[config.mk]
export PLATFORM = ihp-sg13g2
export DESIGN_NAME = sync_fifo_stream_reader
export DESIGN_NICKNAME = d
export VERILOG_FILES = /design/src/rtl/sync_fifo_stream_reader_pkg.sv /design/src/rtl/sync_fifo_stream_reader_skid.sv /design/src/rtl/sync_fifo_stream_reader.sv
export SDC_FILE = /design/constraint.sdc
export NUM_CORES = 1
export LEC_CHECK = 0
export ABC_AREA = 1
export ABC_CLOCK_PERIOD_IN_PS = 3800
export BUFFER_PORTS_ARGS = -buffer_cell sg13g2_buf_2
export CAP_MARGIN = 15
export CELL_PAD_IN_SITES_DETAIL_PLACEMENT = 0
export CELL_PAD_IN_SITES_GLOBAL_PLACEMENT = 1
export CORE_UTILIZATION = 45
export CTS_BUF_LIST = sg13g2_buf_2 sg13g2_buf_4 sg13g2_buf_8
export DETAILED_ROUTE_END_ITERATION = 10
export HOLD_SLACK_MARGIN = 0.08
export PLACE_DENSITY = 0.91
export SYNTH_ARGS = -nofsm -noshare
export SYNTH_HDL_FRONTEND = slang
export SYNTH_HIERARCHICAL = 1
export SYNTH_SLANG_ARGS = --single-unit
export TNS_END_PERCENT = 10
[constraint.sdc]
create_clock -name clk_i -period 3.8 [get_ports clk_i]
set_clock_uncertainty 0.1 [all_clocks]
set_input_delay 0.38 -clock clk_i [delete_from_list [all_inputs] [get_ports clk_i]]
set_output_delay 0.38 -clock clk_i [all_outputs]
set_load 0.03 [all_outputs]
[src/rtl/sync_fifo_stream_reader_pkg.sv]
// Shared types and sizing for the FIFO read-side stream engine.
// The output buffer depth sets every counter and pointer width derived here.
package sync_fifo_pkg;

  localparam int unsigned DATA_WIDTH_DEFAULT = 32;
  localparam int unsigned SKID_DEPTH         = 2;
  localparam int unsigned SKID_CNT_WIDTH     = $clog2(SKID_DEPTH + 1);
  localparam int unsigned SKID_PTR_WIDTH     = $clog2(SKID_DEPTH);
  localparam int unsigned OCC_WIDTH          = SKID_CNT_WIDTH + 1;

  typedef enum logic {
    REGISTERED   = 1'b0,
    FALL_THROUGH = 1'b1
  } fwft_mode_t;

  // True when a new read still fits once buffered, in-flight and departing words are counted.
  function automatic logic room_for_read(
    input logic [SKID_CNT_WIDTH-1:0] count,
    input logic                      inflight,
    input logic                      pop
  );
    logic [OCC_WIDTH-1:0] committed;
    committed = OCC_WIDTH'(count) + OCC_WIDTH'(inflight);
    return committed < (OCC_WIDTH'(SKID_DEPTH) + OCC_WIDTH'(pop));
  endfunction

endpackage

[src/rtl/sync_fifo_stream_reader_skid.sv]
// Two-entry circular output buffer; head entry drives the stream data from registers.
// Simultaneous push and pop keep the count and advance both pointers.
module stream_skid_buffer
  import sync_fifo_pkg::*;
#(
  parameter int unsigned DATA_WIDTH = DATA_WIDTH_DEFAULT
) (
  input  logic                      clk,
  input  logic                      rst_n,
  input  logic                      clear,
  input  logic                      push,
  input  logic [DATA_WIDTH-1:0]     push_data,
  input  logic                      pop,
  output logic [SKID_CNT_WIDTH-1:0] count,
  output logic [DATA_WIDTH-1:0]     head_data
);

  logic [DATA_WIDTH-1:0]     entry_q [SKID_DEPTH];
  logic [SKID_PTR_WIDTH-1:0] rd_ptr_q;
  logic [SKID_PTR_WIDTH-1:0] wr_ptr_q;
  logic [SKID_CNT_WIDTH-1:0] count_q;

  always_ff @(posedge clk or negedge rst_n) begin
    if (!rst_n) begin
      rd_ptr_q <= '0;
      wr_ptr_q <= '0;
      count_q  <= '0;
    end else if (clear) begin
      rd_ptr_q <= '0;
      wr_ptr_q <= '0;
      count_q  <= '0;
    end else begin
      if (push) wr_ptr_q <= wr_ptr_q + SKID_PTR_WIDTH'(1);
      if (pop)  rd_ptr_q <= rd_ptr_q + SKID_PTR_WIDTH'(1);
      case ({push, pop})
        2'b10:   count_q <= count_q + SKID_CNT_WIDTH'(1);
        2'b01:   count_q <= count_q - SKID_CNT_WIDTH'(1);
        default: count_q <= count_q;
      endcase
    end
  end

  always_ff @(posedge clk or negedge rst_n) begin
    if (!rst_n) begin
      for (int i = 0; i < int'(SKID_DEPTH); i++) entry_q[i] <= '0;
    end else if (push && !clear) begin
      entry_q[wr_ptr_q] <= push_data;
    end
  end

  assign count     = count_q;
  assign head_data = entry_q[rd_ptr_q];

  // Issue logic must never let a capture land on a full buffer without a matching pop.
  a_no_overflow: assert property (@(posedge clk) disable iff (!rst_n)
    !(push && !pop && !clear && (count_q == SKID_CNT_WIDTH'(SKID_DEPTH))));
  a_no_underflow: assert property (@(posedge clk) disable iff (!rst_n)
    !(pop && (count_q == '0)));
  a_count_bound: assert property (@(posedge clk) disable iff (!rst_n)
    count_q <= SKID_CNT_WIDTH'(SKID_DEPTH));

endmodule

[src/rtl/sync_fifo_stream_reader.sv]
// Drains a synchronous FIFO read port into a valid/ready stream at one word per cycle.
// Reads are issued against buffer occupancy plus the word still in flight from the FIFO.
module sync_fifo_stream_reader
  import sync_fifo_pkg::*;
#(
  parameter int unsigned DATA_WIDTH = DATA_WIDTH_DEFAULT,
  parameter bit          FWFT       = 1'b0,
  parameter int unsigned CNT_WIDTH  = 16
) (
  input  logic                  clk_i,
  input  logic                  rst_n_i,
  input  logic                  fifo_empty_i,
  input  logic [DATA_WIDTH-1:0] fifo_data_i,
  output logic                  fifo_rd_o,
  input  logic                  flush_i,
  output logic                  m_valid_o,
  input  logic                  m_ready_i,
  output logic [DATA_WIDTH-1:0] m_data_o,
  output logic [CNT_WIDTH-1:0]  xfer_cnt_o
);

  localparam fwft_mode_t MODE = fwft_mode_t'(FWFT);

  logic [SKID_CNT_WIDTH-1:0] count;
  logic [DATA_WIDTH-1:0]     head_data;
  logic                      pop;
  logic                      inflight;
  logic                      capture;
  logic                      flush_discard;
  logic                      push;
  logic [CNT_WIDTH-1:0]      xfer_cnt_q;

  // Registered FIFO returns data a cycle after the strobe; fall-through returns it immediately.
  generate
    if (MODE == REGISTERED) begin : g_registered
      logic inflight_q;

      always_ff @(posedge clk_i or negedge rst_n_i) begin
        if (!rst_n_i) inflight_q <= 1'b0;
        else          inflight_q <= fifo_rd_o;
      end

      assign inflight = inflight_q;
      assign capture  = inflight_q;
    end else begin : g_fall_through
      assign inflight = 1'b0;
      assign capture  = fifo_rd_o;
    end
  endgenerate

  // Stream handshake and read issue; reset forces the strobe low without waiting for an edge.
  always_comb begin
    m_valid_o = (count != '0) && !flush_i;
    pop       = m_valid_o && m_ready_i;
    fifo_rd_o = rst_n_i && !fifo_empty_i && !flush_i && room_for_read(count, inflight, pop);
  end

  // A word returning while flush is high belongs to the discarded stream.
  always_comb begin
    flush_discard = capture && flush_i;
    push          = capture && !flush_discard;
  end

  stream_skid_buffer #(
    .DATA_WIDTH(DATA_WIDTH)
  ) u_skid (
    .clk       (clk_i),
    .rst_n     (rst_n_i),
    .clear     (flush_i),
    .push      (push),
    .push_data (fifo_data_i),
    .pop       (pop),
    .count     (count),
    .head_data (head_data)
  );

  always_ff @(posedge clk_i or negedge rst_n_i) begin
    if (!rst_n_i)  xfer_cnt_q <= '0;
    else if (pop)  xfer_cnt_q <= xfer_cnt_q + CNT_WIDTH'(1);
  end

  assign m_data_o   = head_data;
  assign xfer_cnt_o = xfer_cnt_q;

  a_rd_not_empty: assert property (@(posedge clk_i) disable iff (!rst_n_i)
    !(fifo_rd_o && fifo_empty_i));

endmodule

# ---- Yosys cells after proc, flatten, opt, wreduce, memory -nomap -nowiden
# Index checks and enable logic that the tools add are counted.
# W data, S select, Z words.
dict set report op_classes {
  add_sub_neg 7
  n_lt_le_gt_ge 4
  n_eq_ne 2
  mux 12
  bitwise 2
  n_reduce_logical 16
}
# cell n
set ops {}
lappend ops {{$mux W32} 4}
lappend ops {{$bwmux W64} 1}
lappend ops {{$demux W32 S1} 1}
lappend ops {{$add A16 B1 Y16 const B} 1}
lappend ops {{$logic_and A1 B1 Y1} 9}
lappend ops {{$reduce_bool A2 Y1} 3}
lappend ops {{$ge A2 B2 Y1 const B} 2}
lappend ops {{$mux W1} 4}
lappend ops {{$not A1 Y2} 2}
lappend ops {{$pmux W2 S2} 1}
lappend ops {{$add A2 B1 Y3} 1}
lappend ops {{$add A2 B1 Y3 const A} 1}
lappend ops {{$logic_not A1 Y1} 3}
lappend ops {{$lt A3 B3 Y1} 1}
lappend ops {{$reduce_bool A3 Y1} 1}
lappend ops {{$add A1 B1 Y1 const B} 2}
lappend ops {{$add A2 B1 Y2 const B} 1}
lappend ops {{$eq A2 B1 Y1 const B} 1}
lappend ops {{$eq A2 B2 Y1 const B} 1}
lappend ops {{$lt A2 B1 Y1 const B} 1}
lappend ops {{$mux W2} 1}
lappend ops {{$sub A2 B1 Y2 const B} 1}
dict set report word_totals {
  reg_bits 85
  inputBits 37
  word_cells 50
}

# ---- Logic depth before layout (Yosys ltp)
# Gate-level depths: netlist of the first run.
dict set report depth {
  depth_word 6
  mapped_depth 9
  depth_no_buf 9
}

# ---- By module
# The synthesis of the first run kept the hierarchy.
# mod n_inst cells_each area_per_inst_um2 seq_area_each_um2
set by_module_without_submodules {}
lappend by_module_without_submodules {stream_skid_buffer 1 301 5628.3 3331.2}
lappend by_module_without_submodules {sync_fifo_stream_reader 1 70 1364.4 832.8}

# ---- Worst setup path before layout of the first run
# OpenSTA, ideal clock, no wires.
dict set report synth_path {
  kind {input -> register}
  from {in flush_i}
  to {reg xfer_cnt_q[15] (netlist: xfer_cnt_o[15])}
  setup_ps 126
  arrival_ps 1325
  required_time_ps 3574
  path_slack_ps 2249
  stages 7
  n_path_buf 0
  cell_sequence {nor2_2 -> nand2_2 -> nor2_2 -> nand4_1 -> nor3_2 -> nand4_1 -> xnor2_1}
}
dict set report synth_between {
  elab_chain_len 3
}
# element line_no
set synth_rtl {}
lappend synth_rtl {{from (decl)} sync_fifo_stream_reader.sv:15} ;# input logic flush_i,
lappend synth_rtl {{$logic_not A1 Y1} sync_fifo_stream_reader.sv:53} ;# m_valid_o = (count != '0) && !flush_i;
lappend synth_rtl {{$logic_and A1 B1 Y1} sync_fifo_stream_reader.sv:53}
lappend synth_rtl {{$logic_and A1 B1 Y1} sync_fifo_stream_reader.sv:54} ;# pop = m_valid_o && m_ready_i;
lappend synth_rtl {{to (signal assigned)} sync_fifo_stream_reader.sv:79} ;# else if (pop) xfer_cnt_q <= xfer_cnt_q + CNT_WIDTH'(1);
lappend synth_rtl {{to (decl)} sync_fifo_stream_reader.sv:31} ;# logic [CNT_WIDTH-1:0] xfer_cnt_q;
# Every way passes these cells.
# A chain may end at the register's enable or synchronous reset.

# ---- Final worst setup path of the first run
dict set report layout_path {
  from {reg u_skid.rd_ptr_q}
  to {out m_data_o[17]}
}
dict set report layout_between {
  elab_chain_len 4
}
# element line_no
set layout_rtl {}
lappend layout_rtl {{from (decl)} sync_fifo_stream_reader_skid.sv:19} ;# logic [SKID_PTR_WIDTH-1:0] rd_ptr_q;
lappend layout_rtl {{from (signal assigned)} sync_fifo_stream_reader_skid.sv:34} ;# if (pop) rd_ptr_q <= rd_ptr_q + SKID_PTR_WIDTH'(1);
lappend layout_rtl {{$not A1 Y2 (not written as such)} sync_fifo_stream_reader_skid.sv:52} ;# assign head_data = entry_q[rd_ptr_q];
lappend layout_rtl {{$mux W32 (not written as such) (3 in a row)} sync_fifo_stream_reader_skid.sv:52}
lappend layout_rtl {{to (decl)} sync_fifo_stream_reader.sv:18} ;# output logic [DATA_WIDTH-1:0] m_data_o,
# Every way passes these cells. The select of a mux whose other input is x is not followed.

==> results of run 1 <==
[final cells by class]
class                   count  area share, %
flip-flops and latches     85           50.8
multi-input cells         227           28.2
repair buffers            123           12.8
clock buffers              17           4.78
inverters                  41           2.74
clock inverters            11          0.730
[stage by stage]
step / cells / power [mW] / instance area (um^2)
global route: 504 / 2.96 / 8200
finish: 504 / 2.83 / 8200
global placement: 476 / 2.28 / 7750
detailed placement: 476 / 2.30 / 7750
CTS: 504 / 2.85 / 8200
floorplan: 371 / 2.04 / 6990
[state kept, by name (all words and copies together) (netlist names)]
name,cells
u_skid/entry_q,64
xfer_cnt_o,16
u_skid/count,2
capture,1
u_skid/rd_ptr_q,1
u_skid/wr_ptr_q,1
[metal layers]
layer   vias up  wire length (um)  track usage [%]
Metal4        0                55                0
Metal1     1533                 -                -
Metal2     1258              6320             15.9
Metal3       12              5520             10.7
Metal5        -                 0                0
[worst max-delay path, stage by stage (launching register included)]
cell      delay [ps]
dfrbpq_1         240
buf_1            170
buf_1            240
buf_1            270
mux2_1           220
buf_2            120
[cells in the final DEF, fill, tap and decap left out]
cell / instances
nand2_2: 1
nand2b_1: 3
nor2_1: 36
nand2_1: 49
buf_2: 86
mux2_1: 32
buf_4: 1
xnor2_1: 9
buf_8: 16
nand3_1: 3
dfrbpq_1: 85
nand4_1: 3
and4_1: 1
buf_1: 37
o21ai_1: 36
inv_2: 1
nor2b_1: 6
nor2_2: 4
xor2_1: 6
inv_1: 51
a21o_1: 1
nor3_2: 2
a21oi_1: 35
[logic make-up after synthesis]
logic type      Yosys count  share of synthesized area (%)
simple gates            108                           12.3
xor+xnor                 15                           3.11
compound gates           72                           9.39
mux                      32                           8.30
buf+inv                  59                           7.34
flops                    85                           59.5
[cells in the mapped netlist (6+ instances only)]
| cell | instances | share of area (%) |
|---|---|---|
| a21oi_1 | 35 | 4.5 |
| nand2_1 | 49 | 5.1 |
| o21ai_1 | 36 | 4.7 |
| inv_1 | 40 | 3.1 |
| dfrbpq_1 | 85 | 60 |
| buf_4 | 7 | 1.5 |
| buf_8 | 6 | 2.0 |
| nor2_1 | 36 | 3.7 |
| mux2_1 | 32 | 8.3 |
| xor2_1 | 6 | 1.2 |
| nor2b_1 | 6 | 0.78 |
| xnor2_1 | 9 | 1.9 |
[path summary, 6_finish.rpt]
| check | slack (ps) | end | from | cells after the start |
|---|---|---|---|---|
| max | 1730 | m_data_o[17] | u_skid/rd_ptr_q | 5 |
| min | 130 | u_skid/entry_q[37] | fifo_data_i[5] | 3 |
| max reg2reg | 2250 | xfer_cnt_o[15] | u_skid/count[0] | 8 |
| min reg2reg | 190 | xfer_cnt_o[15] | xfer_cnt_o[15] | 1 |
| max in group asynchronous | 2430 | u_skid/entry_q[13] | rst_n_i | 5 |
| min in group asynchronous | 190 | xfer_cnt_o[6] | rst_n_i | 1 |
[power groups by stage]
| stage | registers, mW | clock network, mW | logic (mW) |
|---|---|---|---|
| floorplan | 1.61 | 0 | 0.434 |
| global placement | 1.60 | 0 | 0.672 |
| detailed placement | 1.61 | 0 | 0.687 |
| CTS | 1.60 | 0.565 | 0.689 |
| global route | 1.61 | 0.604 | 0.738 |
| finish | 1.60 | 0.554 | 0.676 |
==> impl_metrics.toml, run 1 <==
[cells_and_area]
final_core_util_pct = 54.6
fin_nets = 532
seqCellArea_mm2 = 0.00416
antenna_cells = 0
drive_gt1_share_pct = 22.0
areaGrowthSynthToFinish_pct = 17.3
n_fill_cell = 846
multi_input_area_mm2 = 0.00232

[clock_network]
cts_hold_buffers = 0
cts_inserted_buffers = 17
clock_latency_ps = 330
post-cts-setup-buffer-count = 0
path_clk_slew_ps = 30
cts_tree = "done"
cts-resized-gates = 0
cts_buffer_depth = 2
clock-sinks = 85
cts_root_buf = "buf_4"
htreeDepth = 4

[power_and_ir_drop]
intPower_mw = 2.12
clkPwrFrac_pct = 19.6
peakVddDrop_uv = 3380
p_leak_nw = 470
p_seq_share_pct = 56.5
swShare_pct = 24.9
p_sw_uw = 704
p_comb_share_pct = 23.9
cellPowerDensity_mw_per_mm2 = 345

[floorplanning]
dieArea_mm2 = 0.0255
core_mm2 = 0.0150
die_x_um = 160
rows = 32
ioPinCount = 87
die_y_um = 160
floorplan.initialDensity_pct = 46.5
tap_cells = 0

[timing]
max_clock_freq_mhz = 484
setup_viol = 0
maxSlewHeadroom_pct = 90.7
finalCritPeriodShare_pct = 54.4
fin_hold_ws_ps = 129
worst_slack_ps = 1730
fin_crit_ps = 2070
worstMarginPinSlew_ps = 234
rsz0062_at_grt = "false"
maxSlewViolCount = 0
tns_ps = 0
drv_fanout = 1
hold_viol = 0

[routing]
first_pass_iters = 4
initialDrtViolationCount = 140
via_per_inst = 5.56
drc = 0
wirelength_mm = 11.9
ant_nets = 0
wl_per_cell_um = 23.6
dr_total_vias = 2803

[place]
portBuffers = 86
post-place-ws_ps = 2050
dp_hpwl_mm = 9.35
gp_congestion = 0.525

[grt]
grt_max_degree = 17
grt_pass1_vias = 3057
antenna_found_initial = 0
grt_pass1_wl_mm = 19.0
grt_usage_pct = 6.51
globalRouteOverflowTotal = 0

[synthesis]
synth_cell_types = 22
syn_area_mm2 = 0.00699
synth_flop_cell = "dfrbpq_1"
syn_avg_cell_area_um2 = 18.8
yosysSeqAreaShare_pct = 59.5
yosys_warnings = 4
synthCells = 371
synth_nets = 408
ys_ff_latch = 85

[setup_path]
crit_path_end_kind = "output port"
required_ps = 3320
critPathArrivalTime_ps = 1590
critical_path.max_fanout = 8
worstSetupPathType = "reg2out"
crit_path_start_kind = "flip-flop"

[run_status]
outcome = "complete, but fails checks"
violations = "fanout limit"

[min_path]
hold_path.class = "in2reg"

[flow_run]
max-cap-violations = 0
No activity file was read; power rests on OpenSTA's default activity.
==> run 2: changes to the inputs <==
- ABC_AREA: 1 -> 0
- ABC_CLOCK_PERIOD_IN_PS: 3800 -> 1670
- CORE_UTILIZATION: 45 -> 42
- PLACE_DENSITY: 0.91 -> 0.86
- clock period: 3.8 -> 1.67 ns (I/O delays scaled with it)
==> run 2 against run 1 <==
Net effect: the flow still finishes with violations (fanout limit); combinational power up 26%; via count decreased by 13%; total power rose by 89%; cell area rose by 7.3%; critical path depth is 1 lower; setup slack lost 1600 ps; global-route usage hardly changed; first-iteration DRC count is 31% lower; routed wire length is 0.98% higher; critical endpoint is now m_data_o[8].
==> impl_metrics.toml, run 2 <==
[timing]
tns_ps = 0
max_clock_freq_mhz = 666
maxSlewViolCount = 0
hold_viol = 0
worstMarginPinSlew_ps = 381
rsz0062_at_grt = "false"
worst_slack_ps = 170
finalCritPeriodShare_pct = 89.8
setup_viol = 0
drv_fanout = 1
fin_crit_ps = 1500
maxSlewHeadroom_pct = 84.8

[synthesis]
synthCells = 261
synth_nets = 298
synthTopCellsByArea = "dfrbpq_1 (61%), mux2_1 (25%), xnor2_1 (2.5%)"
synth_comb_area_leader = "multiplexers"
synth_cell_types = 30
synth_flop_cell = "dfrbpq_1"
yosysSeqAreaShare_pct = 60.9
yosys_warnings = 4
syn_area_mm2 = 0.00684
synth_simple_gate_area_share_pct = 6.07
synthTopCellsByCount = "mux2_1 (95), dfrbpq_1 (85), xnor2_1 (12), nor2_1 (11), xor2_1 (8)"
syn_avg_cell_area_um2 = 26.2
post-synth-top-count-cell = "mux2_1"
ys_ff_latch = 85
synth_compound_area_share_pct = 0.424
synthXorXnorAreaFrac_pct = 4.24
muxShareOfSynthArea_pct = 25.8
yosys.area.top_type_share_pct = 60.9
yosysTopAreaCell = "dfrbpq_1"

[setup_path]
reg2reg_depth = 5
crit_path_end_kind = "output port"
crit_start = "u_skid/rd_ptr_q"
critPathArrivalTime_ps = 1230
worstSetupPathType = "reg2out"
reg2reg_from = "capture"
critical_path.max_fanout = 7
crit_path_start_kind = "flip-flop"
required_ps = 1400

[cells_and_area]
layout.cells.non_filler = 437
layout_common_cells = "mux2_1 (95), buf_2 (89), dfrbpq_1 (84)"
areaGrowthSynthToFinish_pct = 28.7
top_register = "u_skid/entry_q"
n_fill_cell = 822
final_core_util_pct = 55.5
fin_nets = 465
largest_reg_flops = 64
drive_gt1_share_pct = 26.5
layout_commonest_cell = "mux2_1"
antenna_cells = 0

[routing]
dr_total_vias = 2451
ant_nets = 0
metal2_length_mm = 6.84
initialDrtViolationCount = 97
wirelength_mm = 12.0
via_per_inst = 5.61
drc = 0
first_pass_iters = 4
wl_per_cell_um = 27.5
routed-wl-metal4_um = 15
wl_metal3_mm = 5.15

[floorplanning]
dieArea_mm2 = 0.0265
die_y_um = 163
floorplan.initialDensity_pct = 43.1
core_mm2 = 0.0159
tap_cells = 0
die_x_um = 163
ioPinCount = 87
rows = 33

[place]
post-place-ws_ps = 253
dp_hpwl_mm = 8.92
place_inst = 372
gp_congestion = 0.492
portBuffers = 86

[power_and_ir_drop]
total_power_mw = 5.34
peakVddDrop_uv = 5140
p_leak_nw = 509
cellPowerDensity_mw_per_mm2 = 607

[flow_run]
max-cap-violations = 0

[run_status]
outcome = "complete, but fails checks"
violations = "fanout limit"

[grt]
grt_pass1_vias = 2838
grt_pass1_wl_mm = 19.2
antenna_found_initial = 0
grt_usage_pct = 6.49
globalRouteOverflowTotal = 0
grt_max_degree = 17

[clock_network]
cts_root_buf = "buf_4"
cts_buffer_depth = 2
path_clk_slew_ps = 30
clock_latency_ps = 340
cts_inserted_buffers = 17
cts_tree = "done"
htreeDepth = 4
clock-sinks = 85

[min_path]
whs_path_depth = 1
hold_path.class = "reg2reg"
worstHoldStart = "xfer_cnt_o[15]"
==> run 2: changes by cell type in the layout (fill, tap and decap cells not counted), sizes merged, moves of 29 or more <==
cell	change
o21ai	-36
inv	-38
a21oi	-33
dlygate4sd3	+37
nor2	-29
mux2	+65
nand2	-46
==> run 2: kinds of logic (layout without fill, tap and decap cells) <==
kind of cell | Yosys count | in the layout
buffers and inverters | 14 | 190
multiplexers | 97 | 97
flip-flops | 85 | 85
XOR/XNOR | 20 | 20
AND/OR/NAND/NOR | 42 | 42
AO/OA/AOI/OAI | 3 | 3
==> run 2: path summary, 6_finish.rpt <==
| check | endpoint | slack [ps] |
|---|---|---|
| setup / recovery | m_data_o[8] | 170 |
| hold / removal | xfer_cnt_o[15] | 180 |
| setup reg to reg | u_skid/entry_q[2] | 260 |
| hold reg to reg | xfer_cnt_o[15] | 180 |
| max in group asynchronous | u_skid/entry_q[36] | 590 |
| min in group asynchronous | u_skid/entry_q[47] | 320 |
==> run 2: routing by layer <==
metal	vias up	global-route usage, %	share of wire, %
Metal1	1339	-	-
Metal2	1108	16.4	57
Metal3	4	10.2	43
Metal4	0	0	0.12
Metal5	-	0	0
==> run 2: critical path: stages (launching register included) <==
cell	delay [ps]
dfrbpq_2	240
buf_2	150
buf_1	190
mux2_1	200
buf_2	110
==> run 2: power breakdown <==
group	total, mW	internal (mW)	switching, mW
clock network	1.27	0.742	0.528
logic	0.855	0.424	0.431
registers	3.22	3.11	0.111
total	5.34	4.27	1.07
==> run 2: stage by stage <==
| step | cell area, um^2 | hold slack [ps] |
|---|---|---|
| 2_1_floorplan | 6840 | 123 |
| 3_3_place_gp | 7750 | 168 |
| 3_5_place_dp | 7750 | 181 |
| 4_1_cts | 8800 | 190 |
| 5_1_grt | 8810 | 204 |
| 6_report | 8810 | 185 |
==> run 2: cell type report <==
type | count | area [um^2] | area share, %
Clock inverter | 11 | 59.9 | 0.680
Sequential cell | 85 | 4170 | 47.3
Timing Repair Buffer | 159 | 1670 | 18.9
Multi-Input combinational cell | 162 | 2500 | 28.4
Clock buffer | 17 | 392 | 4.45
Inverter | 3 | 21.8 | 0.247
==> run 2: timing repair <==
action / 4_1_cts / 5_1_grt
hold buffers: 37 / 0
hold endpoints to repair: 74 / 0
setup buffers: 0 / 0
setup endpoints to repair: 0 / 5
resized for setup: 0 / 1
